Note: the PDK is modified. The flow below ran on IHP SG13G2 with a modified .lib file, in which the cells' delays, pin capacitances and power were randomly rescaled. The results are therefore not those of the original IHP SG13G2. The other PDK files (.lef, .gds, wire RC) are unchanged.

[config.mk]
export PLATFORM = ihp-sg13g2
export DESIGN_NAME = serial_addsub_flat
export DESIGN_NICKNAME = d
export VERILOG_FILES = /design/src/rtl/serial_addsub_if.sv /design/src/rtl/serial_addsub.sv /design/src/flat_wrapper.sv
export SDC_FILE = /design/constraint.sdc
export NUM_CORES = 1
export LEC_CHECK = 0
export BUFFER_PORTS_ARGS = -buffer_cell sg13g2_buf_4
export CORE_MARGIN = 20
export CORE_UTILIZATION = 35
export DETAILED_ROUTE_END_ITERATION = 7
export LIB_FILES = /design/modified/sg13g2_stdcell_typ_1p20V_25C.lib
export PLACE_DENSITY = 0.62
export SYNTH_ARGS = -nofsm -noshare
export SYNTH_HDL_FRONTEND = slang
export SYNTH_SLANG_ARGS = --single-unit
[constraint.sdc]
create_clock -name clk -period 2.75 [get_ports clk]
set_input_delay 0.825 -clock clk [delete_from_list [all_inputs] [get_ports clk]]
set_output_delay 0.825 -clock clk [all_outputs]
set_load 0.01 [all_outputs]
[src/rtl/serial_addsub_if.sv]
// serial_addsub_if: request/response bundle for the bit-serial adder/subtractor.
//   master : drives start, mode, a, b; observes busy, done, result, carry_out, overflow
//   slave  : the serial_addsub core
//   start     - request pulse, sampled only while the core is idle
//   mode      - 0 = a+b, 1 = a-b (sampled with start)
//   a, b      - WIDTH-bit operands (sampled with start)
//   busy      - high while an operation is shifting or completing
//   done      - one-cycle strobe, result and flags valid
//   result    - sum/difference modulo 2^WIDTH
//   carry_out - unsigned carry (add) / no-borrow (sub)
//   overflow  - signed two's-complement overflow
interface serial_addsub_if #(
    parameter int WIDTH = 8
);
    logic             start;
    logic             mode;
    logic [WIDTH-1:0] a;
    logic [WIDTH-1:0] b;
    logic             busy;
    logic             done;
    logic [WIDTH-1:0] result;
    logic             carry_out;
    logic             overflow;

    modport master (
        output start, mode, a, b,
        input  busy, done, result, carry_out, overflow
    );

    modport slave (
        input  start, mode, a, b,
        output busy, done, result, carry_out, overflow
    );
endinterface

[src/rtl/serial_addsub.sv]
// serial_addsub: bit-serial adder/subtractor using one full-adder cell and a
// carry flip-flop. Operands are consumed LSB-first, one bit per clock; the
// parallel result is assembled in a right-shifting register.
//   clk   - rising-edge clock
//   rst_n - asynchronous active-low reset
//   bus   - serial_addsub_if slave port (start/mode/a/b in,
//           busy/done/result/carry_out/overflow out)
module serial_addsub #(
    parameter int WIDTH = 8
) (
    input  logic           clk,
    input  logic           rst_n,
    serial_addsub_if.slave bus
);
    localparam int CW = $clog2(WIDTH + 1);
    localparam logic [CW-1:0] LAST = CW'(WIDTH - 1);

    typedef enum logic [1:0] {
        IDLE,
        SHIFT,
        DONE
    } state_t;

    state_t           r_state;
    state_t           w_next;
    logic [WIDTH-1:0] r_a;
    logic [WIDTH-1:0] r_b;
    logic [WIDTH-1:0] r_res;
    logic             r_carry;
    logic [CW-1:0]    r_cnt;
    logic             r_cout;
    logic             r_ovf;
    logic             w_sum;
    logic             w_cy;

    // Single full-adder cell working on the current LSBs.
    assign w_sum = r_a[0] ^ r_b[0] ^ r_carry;
    assign w_cy  = (r_a[0] & r_b[0]) | (r_a[0] & r_carry) | (r_b[0] & r_carry);

    always_ff @(posedge clk or negedge rst_n) begin
        if (!rst_n) begin
            r_state <= IDLE;
        end else begin
            r_state <= w_next;
        end
    end

    always_comb begin
        w_next = r_state;
        case (r_state)
            IDLE:    if (bus.start) w_next = SHIFT;
            SHIFT:   if (r_cnt == LAST) w_next = DONE;
            DONE:    w_next = IDLE;
            default: w_next = IDLE;
        endcase
    end

    always_ff @(posedge clk or negedge rst_n) begin
        if (!rst_n) begin
            r_a     <= '0;
            r_b     <= '0;
            r_res   <= '0;
            r_carry <= 1'b0;
            r_cnt   <= '0;
            r_cout  <= 1'b0;
            r_ovf   <= 1'b0;
        end else begin
            case (r_state)
                IDLE: begin
                    if (bus.start) begin
                        // Subtraction is a + ~b + 1: invert b here and seed carry with mode.
                        r_a     <= bus.a;
                        r_b     <= bus.mode ? ~bus.b : bus.b;
                        r_carry <= bus.mode;
                        r_cnt   <= '0;
                    end
                end
                SHIFT: begin
                    r_res   <= {w_sum, r_res[WIDTH-1:1]};
                    r_a     <= r_a >> 1;
                    r_b     <= r_b >> 1;
                    r_carry <= w_cy;
                    r_cnt   <= r_cnt + CW'(1);
                    if (r_cnt == LAST) begin
                        // MSB step: overflow is carry-into-MSB xor carry-out-of-MSB.
                        r_ovf  <= r_carry ^ w_cy;
                        r_cout <= w_cy;
                    end
                end
                default: ;
            endcase
        end
    end

    assign bus.busy      = (r_state != IDLE);
    assign bus.done      = (r_state == DONE);
    assign bus.result    = r_res;
    assign bus.carry_out = r_cout;
    assign bus.overflow  = r_ovf;
endmodule

[src/flat_wrapper.sv]
// flat-port wrapper written by rule: the top's interface ports become plain ports
module serial_addsub_flat 
#(
    parameter int WIDTH = 8
)
  (clk, rst_n, bus_start, bus_mode, bus_a, bus_b, bus_busy, bus_done, bus_result, bus_carry_out, bus_overflow);
  serial_addsub_if #(.WIDTH(WIDTH)) bus_i ();
  input  logic clk;
  input  logic rst_n;
  input wire logic [$bits(bus_i.start)-1:0] bus_start;
  input wire logic [$bits(bus_i.mode)-1:0] bus_mode;
  input wire logic [$bits(bus_i.a)-1:0] bus_a;
  input wire logic [$bits(bus_i.b)-1:0] bus_b;
  output wire logic [$bits(bus_i.busy)-1:0] bus_busy;
  output wire logic [$bits(bus_i.done)-1:0] bus_done;
  output wire logic [$bits(bus_i.result)-1:0] bus_result;
  output wire logic [$bits(bus_i.carry_out)-1:0] bus_carry_out;
  output wire logic [$bits(bus_i.overflow)-1:0] bus_overflow;
  assign bus_i.start = bus_start;
  assign bus_i.mode = bus_mode;
  assign bus_i.a = bus_a;
  assign bus_i.b = bus_b;
  assign bus_busy = bus_i.busy;
  assign bus_done = bus_i.done;
  assign bus_result = bus_i.result;
  assign bus_carry_out = bus_i.carry_out;
  assign bus_overflow = bus_i.overflow;
  serial_addsub #(.WIDTH(WIDTH)) u_core (.clk(clk), .rst_n(rst_n), .bus(bus_i));
endmodule
[ihp-sg13g2_excerpts/config.mk]
# From ihp-sg13g2/config.mk (excerpt)
# The design's config.mk overrides what is set with ?=.
export DONT_USE_CELLS += \
sg13g2_lgcp_1 \
sg13g2_sighold \
sg13g2_slgcp_1 \
sg13g2_dfrbp_2
export MIN_ROUTING_LAYER    ?= Metal2
export MAX_ROUTING_LAYER    ?= Metal5
[ihp-sg13g2_excerpts/tech.lef]
# From ihp-sg13g2/lef/sg13g2_tech.lef (excerpt)
LAYER Metal1
  TYPE ROUTING ;
  DIRECTION HORIZONTAL ;
  PITCH 0.42 ;
  WIDTH 0.16 ;
END Metal1
LAYER Metal2
  TYPE ROUTING ;
  DIRECTION VERTICAL ;
  PITCH 0.48 ;
  WIDTH 0.20 ;
END Metal2
LAYER Metal3
  TYPE ROUTING ;
  DIRECTION HORIZONTAL ;
  PITCH 0.42 ;
  WIDTH 0.20 ;
END Metal3
LAYER Metal4
  TYPE ROUTING ;
  DIRECTION VERTICAL ;
  PITCH 0.48 ;
  WIDTH 0.20 ;
END Metal4
LAYER Metal5
  TYPE ROUTING ;
  DIRECTION HORIZONTAL ;
  PITCH 0.42 ;
  WIDTH 0.20 ;
END Metal5
# From ihp-sg13g2/lef/sg13g2_stdcell.lef (excerpt)
SITE CoreSite
  CLASS CORE ;
  SIZE 0.48 BY 3.78 ;
END CoreSite
[ihp-sg13g2_excerpts/setRC.tcl]
# From ihp-sg13g2/setRC.tcl (excerpt)
# kohm/um and pF/um, for estimates until the routed wires are extracted.
set_layer_rc -layer Metal2 -resistance 2.53519E-03 -capacitance 1.69121E-04
set_layer_rc -layer Metal3 -resistance 1.54329E-03 -capacitance 1.82832E-04
set_layer_rc -layer Metal4 -resistance 6.31424E-04 -capacitance 1.66454E-04
set_layer_rc -layer Metal5 -resistance 6.84051E-04 -capacitance 8.57431E-05
set_wire_rc -signal -resistance 2.07259E-03 -capacitance 1.73072E-04
set_wire_rc -clock -resistance 2.48603E-03 -capacitance 1.44812E-04
[ihp-sg13g2_excerpts/modified/cells.lib]
/* modified .lib (not the original values) */
/* Excerpt of the modified library that the flow read. Cells: for some kinds of gate, the type with
   the most total area after synthesis. It also covers part of the worst setup path after synthesis.
   Delay tables are given for some arcs of that path, cut to the rows and columns near its slews and
   loads. The other tables are samples, cut to their first index points. Everything else is left
   out. */
/* /design/modified/sg13g2_stdcell_typ_1p20V_25C.lib (modified) */
library (sg13g2_stdcell_typ_1p20V_25C) {
  delay_model : table_lookup;
  capacitive_load_unit (1,pf);
  leakage_power_unit : "1pW";
  time_unit : "1ns";
  voltage_unit : "1V";
  nom_voltage : 1.2;
  power_lut_template (POWER_7x7ds1) {
    variable_1 : input_transition_time;
    variable_2 : total_output_net_capacitance;
  }
  lu_table_template (TIMING_DELAY_7x7ds1) {
    variable_1 : input_net_transition;
    variable_2 : total_output_net_capacitance;
  }
  power_lut_template (passive_POWER_7x1ds1) {
    variable_1 : input_transition_time;
  }
  cell (sg13g2_a22oi_1) {
    area : 10.8486;
    cell_leakage_power : 105.537;
    pin (Y) {
      direction : "output";
      function : "!((A1*A2)+(B1*B2))";
      timing () {
        related_pin : "A1";
        timing_sense : negative_unate;
        timing_type : combinational;
        cell_rise (TIMING_DELAY_7x7ds1) {
          index_1 ("0.0186, 0.0966, 0.174");
          index_2 ("0.001, 0.0234");
          values ( \
            "0.083276, 0.285747", \
            "0.126323, 0.337038", \
            "0.151922, 0.379732" \
          );
        }
      }
    }
    pin (A1) {
      direction : "input";
      capacitance : 0.00232771;
    }
    pin (A2) {
      direction : "input";
      capacitance : 0.00232177;
    }
    pin (B1) {
      direction : "input";
      capacitance : 0.0022784;
    }
    pin (B2) {
      direction : "input";
      capacitance : 0.00226154;
    }
  }
  cell (sg13g2_and2_1) {
    area : 9.072;
    cell_leakage_power : 59.1723;
    pin (X) {
      direction : "output";
      function : "(A*B)";
      timing () {
        related_pin : "A";
        timing_sense : positive_unate;
        timing_type : combinational;
        cell_rise (TIMING_DELAY_7x7ds1) {
          index_1 ("0.0186, 0.0966, 0.174");
          index_2 ("0.001, 0.0234");
          values ( \
            "0.106739, 0.217482", \
            "0.158564, 0.270874", \
            "0.192574, 0.306214" \
          );
        }
      }
    }
    pin (A) {
      direction : "input";
      capacitance : 0.00203405;
    }
    pin (B) {
      direction : "input";
      capacitance : 0.0020289;
    }
  }
  cell (sg13g2_buf_1) {
    area : 7.2576;
    pin (X) {
      direction : "output";
      function : "A";
      timing () {
        related_pin : "A";
        timing_sense : positive_unate;
        timing_type : combinational;
        cell_rise (TIMING_DELAY_7x7ds1) {
          index_1 ("0.0186, 0.0966");
          index_2 ("0.001, 0.0234, 0.039");
          values ( \
            "0.0670962, 0.155675, 0.214503", \
            "0.112015, 0.201458, 0.260381" \
          );
        }
      }
    }
    pin (A) {
      direction : "input";
      capacitance : 0.00174281;
    }
  }
  cell (sg13g2_buf_8) {
    area : 23.5872;
    cell_leakage_power : 464.102;
    pin (X) {
      direction : "output";
      function : "A";
    }
    pin (A) {
      direction : "input";
      capacitance : 0.00659565;
    }
  }
  cell (sg13g2_dfrbpq_1) {
    area : 48.9888;
    cell_leakage_power : 255.258;
    pin (Q) {
      direction : "output";
      function : "IQ";
      timing () {
        related_pin : "CLK";
        timing_sense : non_unate;
        timing_type : rising_edge;
        cell_rise (TIMING_DELAY_7x7ds1) {
          index_1 ("0.0186, 0.0966");
          index_2 ("0.001, 0.0234, 0.039");
          values ( \
            "0.186011, 0.263652, 0.315198", \
            "0.230721, 0.309045, 0.360729" \
          );
        }
      }
    }
    pin (CLK) {
      direction : "input";
      capacitance : 0.00182799;
      internal_power () {
        rise_power (passive_POWER_7x1ds1) {
          index_1 ("0.0186, 0.0966");
          values ( \
            "0.0159074, 0.0153511" \
          );
        }
      }
    }
    pin (D) {
      direction : "input";
      capacitance : 0.000936949;
    }
    pin (RESET_B) {
      direction : "input";
      capacitance : 0.0033572;
    }
    ff (IQ,IQN) {
      clear : "RESET_B'";
      clocked_on : "CLK";
      next_state : "D";
    }
  }
  cell (sg13g2_inv_1) {
    area : 5.4432;
    cell_leakage_power : 30.8716;
    pin (Y) {
      direction : "output";
      function : "!(A)";
      timing () {
        related_pin : "A";
        timing_sense : negative_unate;
        timing_type : combinational;
        cell_fall (TIMING_DELAY_7x7ds1) {
          index_1 ("0.0966, 0.174, 0.3294");
          index_2 ("0.001, 0.0234");
          values ( \
            "0.0686537, 0.20388", \
            "0.0872038, 0.262778", \
            "0.110665, 0.350913" \
          );
        }
      }
    }
    pin (A) {
      direction : "input";
      capacitance : 0.00194987;
    }
  }
  cell (sg13g2_mux2_1) {
    area : 18.144;
    cell_leakage_power : 155.194;
    pin (X) {
      direction : "output";
      function : "(!S*A0)+(S*A1)";
      timing () {
        related_pin : "A0";
        timing_sense : positive_unate;
        timing_type : combinational;
        cell_rise (TIMING_DELAY_7x7ds1) {
          index_1 ("0.0186, 0.0966, 0.174");
          index_2 ("0.001, 0.0234, 0.039");
          values ( \
            "0.101091, 0.191455, 0.248255", \
            "0.146533, 0.237323, 0.294246", \
            "0.177456, 0.269389, 0.326495" \
          );
        }
      }
      internal_power () {
        related_pin : "S";
        rise_power (POWER_7x7ds1) {
          index_1 ("0.0186, 0.0966");
          index_2 ("0.001, 0.0234");
          values ( \
            "0.0170643, 0.0177799", \
            "0.0168926, 0.0175719" \
          );
        }
      }
    }
    pin (A0) {
      direction : "input";
      capacitance : 0.00244688;
    }
    pin (A1) {
      direction : "input";
      capacitance : 0.00253846;
    }
    pin (S) {
      direction : "input";
      capacitance : 0.00444427;
    }
  }
  cell (sg13g2_nand2b_1) {
    area : 9.072;
    cell_leakage_power : 79.7432;
    pin (Y) {
      direction : "output";
      function : "!(!A_N*B)";
      timing () {
        related_pin : "A_N";
        timing_sense : positive_unate;
        timing_type : combinational;
        cell_rise (TIMING_DELAY_7x7ds1) {
          index_1 ("0.0186, 0.0966");
          index_2 ("0.001, 0.0234");
          values ( \
            "0.051569, 0.116387", \
            "0.0845867, 0.14997" \
          );
        }
      }
    }
    pin (A_N) {
      direction : "input";
      capacitance : 0.00145742;
    }
    pin (B) {
      direction : "input";
      capacitance : 0.00196649;
    }
  }
  cell (sg13g2_nor2_1) {
    area : 7.2576;
    cell_leakage_power : 38.1448;
    pin (Y) {
      direction : "output";
      function : "!(A+B)";
      timing () {
        related_pin : "B";
        timing_sense : negative_unate;
        timing_type : combinational;
        cell_rise (TIMING_DELAY_7x7ds1) {
          index_1 ("0.0966, 0.174, 0.3294");
          index_2 ("0.001, 0.0234");
          values ( \
            "0.0833952, 0.290559", \
            "0.101064, 0.338122", \
            "0.125177, 0.421658" \
          );
        }
      }
    }
    pin (A) {
      direction : "input";
      capacitance : 0.00203726;
    }
    pin (B) {
      direction : "input";
      capacitance : 0.00195577;
    }
  }
  cell (sg13g2_o21ai_1) {
    area : 9.072;
    cell_leakage_power : 73.4512;
    pin (Y) {
      direction : "output";
      function : "!((A1+A2)*B1)";
      timing () {
        related_pin : "A1";
        timing_sense : negative_unate;
        timing_type : combinational;
        cell_rise (TIMING_DELAY_7x7ds1) {
          index_1 ("0.0186, 0.0966, 0.174");
          index_2 ("0.001, 0.0234");
          values ( \
            "0.0688467, 0.230336", \
            "0.0982087, 0.263713", \
            "0.117301, 0.292278" \
          );
        }
      }
      internal_power () {
        related_pin : "B1";
        rise_power (POWER_7x7ds1) {
          index_1 ("0.0186, 0.0966, 0.174");
          index_2 ("0.001, 0.0234, 0.039");
          values ( \
            "0.00222672, 0.00290197, 0.00289195", \
            "0.00202507, 0.00259164, 0.00264287", \
            "0.00222003, 0.00240144, 0.00258072" \
          );
        }
      }
    }
    pin (A1) {
      direction : "input";
      capacitance : 0.00269724;
    }
    pin (A2) {
      direction : "input";
      capacitance : 0.00267248;
    }
    pin (B1) {
      direction : "input";
      capacitance : 0.0025677;
    }
  }
  cell (sg13g2_or2_1) {
    area : 9.072;
    cell_leakage_power : 55.1496;
    pin (X) {
      direction : "output";
      function : "(A+B)";
      timing () {
        related_pin : "A";
        timing_sense : positive_unate;
        timing_type : combinational;
        cell_rise (TIMING_DELAY_7x7ds1) {
          index_1 ("0.0186, 0.0966, 0.174");
          index_2 ("0.001, 0.0234, 0.039");
          values ( \
            "0.0580577, 0.126011, 0.170747", \
            "0.0963363, 0.164829, 0.209619", \
            "0.121022, 0.19041, 0.235158" \
          );
        }
      }
    }
    pin (A) {
      direction : "input";
      capacitance : 0.001975;
    }
    pin (B) {
      direction : "input";
      capacitance : 0.0018377;
    }
  }
  cell (sg13g2_xor2_1) {
    area : 14.5152;
    cell_leakage_power : 103.498;
    pin (X) {
      direction : "output";
      function : "(A^B)";
      timing () {
        related_pin : "A";
        timing_sense : non_unate;
        timing_type : combinational;
        cell_rise (TIMING_DELAY_7x7ds1) {
          index_1 ("0.0186, 0.0966, 0.174");
          index_2 ("0.001, 0.0234");
          values ( \
            "0.0869148, 0.282187", \
            "0.129263, 0.331175", \
            "0.155178, 0.372412" \
          );
        }
      }
    }
    pin (A) {
      direction : "input";
      capacitance : 0.00379188;
    }
    pin (B) {
      direction : "input";
      capacitance : 0.0033895;
    }
  }
}
# results with the modified .lib
== The excerpt's cells in the synthesized netlist ==
Cells by type
  dfrbpq_1: count 33, total area 1616.6 µm²
  mux2_1: count 26, total area 471.7 µm²
  o21ai_1: count 16, total area 145.2 µm²
  xor2_1: count 8, total area 116.1 µm²
  a22oi_1: count 9, total area 97.6 µm²
  nand2b_1: count 10, total area 90.7 µm²
  inv_1: count 13, total area 70.8 µm²
  buf_8: count 2, total area 47.2 µm²
  buf_1: count 4, total area 29.0 µm²
  nor2_1: count 4, total area 29.0 µm²
  or2_1: count 2, total area 18.1 µm²
  and2_1: count 1, total area 9.1 µm²
  other types (13): count 27, total area 308.4 µm²
  all cells: count 155, total area 3049.7 µm²

== Slew, load and delay along the worst setup path after synthesis ==
No wires, ideal clock.
Start of the path
  path type: reg2out
  launch clock arrival: 0.0000 ns
Arc by arc
  dfrbpq_1: pins CLK to Q, transitions rise to rise, input slew 0.0000 ns, load capacitance 0.0134 pF, cell delay 0.2183 ns, output arrival 0.2183 ns
  buf_1: pins A to X, transitions rise to rise, input slew 0.0771 ns, load capacitance 0.0220 pF, cell delay 0.1845 ns, output arrival 0.4028 ns
  inv_1: pins A to Y, transitions rise to fall, input slew 0.1331 ns, load capacitance 0.0170 pF, cell delay 0.1879 ns, output arrival 0.5907 ns
  nor2_1: pins B to Y, transitions fall to rise, input slew 0.1367 ns, load capacitance 0.0100 pF, cell delay 0.1820 ns, output arrival 0.7727 ns
End of the path
  data arrival time: 0.7727 ns
  data required time: 1.9250 ns
  setup slack: 1.1523 ns

# results with the modified .lib
==> results.py <==
metrics = {
    "cts": {
        "cts.path.max_buffers": 2,
        "ctsHoldBuffers": 0,
        "cts_tree": "done",
        "cts_root_buf": "buf_4",
        "cts.sinks": 33,
        "cts_inserted_buffers": 9,
        "cts_setup_buffers": 0,
        "postCtsResizedCells": 0,
        "htreeDepth": 3,
        "clk_latency_ps": 290,
        "cts.reportedPaths.clkPinSlew_ps": 50,
    },
    "drt": {
        "drc": 0,
        "drtIter0Drc": 47,
        "viasPerCell": 5.79,
        "first_pass_iters": 4,
        "wl_mm": 5.27,
        "avgRoutedWirePerCell_um": 25.6,
        "ant_nets": 0,
        "dr_total_vias": 1193,
    },
    "synth": {
        "yosys.cell_count.top_type": "dfrbpq_1",
        "seq_area_frac_synth_pct": 53.0,
        "synth.area.top_cells": "dfrbpq_1 53%, mux2_1 15%, o21ai_1 4.8%, xor2_1 3.8%, a22oi_1 3.2%",
        "synthTopCellsByCount": "33 x dfrbpq_1, 26 x mux2_1, 16 x o21ai_1",
        "ys_ff_latch": 33,
        "synthCells": 155,
        "yosys_warnings": 1,
        "ys.flop_type": "dfrbpq_1",
        "yosysTopAreaCell": "dfrbpq_1",
        "netlist_area_um2": 3050,
        "synth_nets": 175,
        "synthDistinctLibCells": 25,
        "synth_area_per_cell_um2": 19.7,
        "yosysTopAreaCellShare_pct": 53.0,
    },
    "grt": {
        "first_global_vias": 1348,
        "grt_antenna_before_repair": 0,
        "grt_first_pass_wirelength_mm": 8.70,
        "grt_overflow": 0,
        "grt_max_degree": 9,
        "global_route.usage.total_pct": 4.49,
    },
    "placement": {
        "place_hpwl_mm": 4.08,
        "post-place-ws_ps": 780,
        "io_buffers": 31,
        "gp_congestion": 0.523,
    },
    "timing": {
        "hold_ws_ps": 342,
        "setup_violations": 0,
        "fmax_mhz": 519,
        "finalHoldViolCount": 0,
        "drv_fanout": 0,
        "drv_slew": 0,
        "fin_crit_sh_pct": 70.0,
        "maxSlewHeadroom_pct": 78.4,
        "tightest_slew_ps": 541,
        "fin_crit_ps": 1930,
        "postLayoutSetupSlackWorst_ps": 825,
        "fin_setup_tns_ps": 0,
        "rsz0062_at_grt": "no",
        "finalClockSkew_ps": 5.61,
    },
    "pwr": {
        "power.net_switching_uw": 386,
        "power.internal_mw": 2.09,
        "ir_worst_vdd_v": 0.00534,
        "p_sw_share_pct": 15.6,
        "p_clk_share_pct": 10.1,
        "power_density_nw_per_um2": 684,
        "power_frac_comb_pct": 30.8,
        "p_seq_share_pct": 59.2,
        "p_total_mw": 2.48,
        "leakage_nw": 131,
    },
    "floorplanning": {
        "start_util_pct": 37.7,
        "rows": 23,
        "die_area_um2": 17800,
        "core_um2": 8100,
        "die_x_um": 133,
        "die_h_um": 133,
        "n_tap_cell": 0,
        "io_pins": 32,
    },
    "worst_setup_path": {
        "arrival_ps": 1100,
        "path_buf_inv": 2,
        "slowest_stage": "dfrbpq_1",
        "critPathMaxFanout": 8,
        "worstSetupStartpointType": "flop",
        "worstPathRequired_ps": 1930,
        "cp-end-kind": "output pin",
        "crit_path_max_incr_delay_ps": 270,
        "crit_chain": "inv_1, nor2_1, buf_4",
        "critPathKind": "reg2out",
        "cp_top_family": "buffers and inverters",
    },
    "finish": {
        "final_core_util_pct": 44.8,
        "antenna_cells": 0,
        "synthToLayoutAreaGrowth_pct": 18.9,
        "drive_above_1_share_pct": 20.9,
        "nets": 221,
    },
    "run": {
        "drv_cap": 0,
    },
    "status": {
        "status": "finished, final reports clean",
    },
    "hold_path": {
        "hp-class": "reg2reg",
    },
}
## flip-flops by register name, indices dropped and copies added, names as in the netlist
register              flops
u_core.bus.result         8
u_core.r_a                8
u_core.r_b                8
u_core.r_cnt              4
u_core.r_state            2
u_core.bus.carry_out      1
u_core.bus.overflow       1
u_core.r_carry            1
## layout make-up
class                      count  area (um2)
timing repair buffer          43         537
fill                         495        4470
sequential                    33        1620
inverter                      13        70.8
clock inverter                 7        38.1
multi-input combinational    101        1230
clock buffer                   9         131
## cells by family after synthesis
family	synth area share [%]
buffers and inverters	6.60
DFF	53.0
AOI/OAI and AO/OA	9.27
muxes	15.5
xor gates and xnor gates	4.76
and+or+nand+nor	10.9
## routing by layer
metal	vias up	wire [um]	GRT usage, %
Metal1	651	-	-
Metal2	532	2810	11.0
Metal3	8	2440	7.39
Metal4	2	9	0
Metal5	-	10	0
## path summary, 6_finish.rpt
kind	cells past startpoint	start	slack, ps	endpoint
setup / recovery	3	u_core.r_state[1]$_DFFE_PN0P_	820	bus_done
hold / removal	2	u_core.bus.result[7]$_DFFE_PN0P_	340	u_core.bus.result[7]$_DFFE_PN0P_
setup reg to reg	5	u_core.r_state[0]$_DFFE_PN0P_	1280	u_core.bus.carry_out$_DFFE_PN0P_
hold reg to reg	2	u_core.bus.result[7]$_DFFE_PN0P_	340	u_core.bus.result[7]$_DFFE_PN0P_
max in group asynchronous	3	rst_n	1470	u_core.r_a[4]$_DFFE_PN0P_
min in group asynchronous	1	rst_n	780	u_core.r_state[1]$_DFFE_PN0P_
## power by group through the flow
| stage | Combinational [mW] | Clock, mW | Sequential, mW |
|---|---|---|---|
| 3_3_place_gp | 0.750 | 0 | 1.47 |
| 2_1_floorplan | 0.612 | 0 | 1.47 |
| 5_1_grt | 0.825 | 0.278 | 1.49 |
| 6_report | 0.763 | 0.249 | 1.47 |
| 4_1_cts | 0.771 | 0.258 | 1.47 |
| 3_5_place_dp | 0.767 | 0 | 1.48 |
## metrics by stage
stage | instances | cell area (um2)
after floorplan | 155 | 3050
after global placement | 190 | 3460
after detailed placement | 190 | 3460
after CTS | 206 | 3630
after global routing | 206 | 3630
final | 206 | 3630
## layout by cell type (no fill, tap or decap), types with 3 or more instances in the layout
master,instances
a22oi_1,9
buf_4,40
nand3_1,4
xor2_1,8
nand2_1,5
nand2b_1,10
dfrbpq_1,33
mux2_1,26
nor2_1,4
o21ai_1,16
inv_1,20
nor2b_1,3
buf_1,12
a21oi_1,3
## worst register-to-register path, stage by stage (launching register included)
cell	delay, ps
dfrbpq_1	260
buf_1	200
nand2b_2	80
buf_1	240
nor3_2	280
mux2_1	280
No activity file was read; power rests on OpenSTA's default activity.
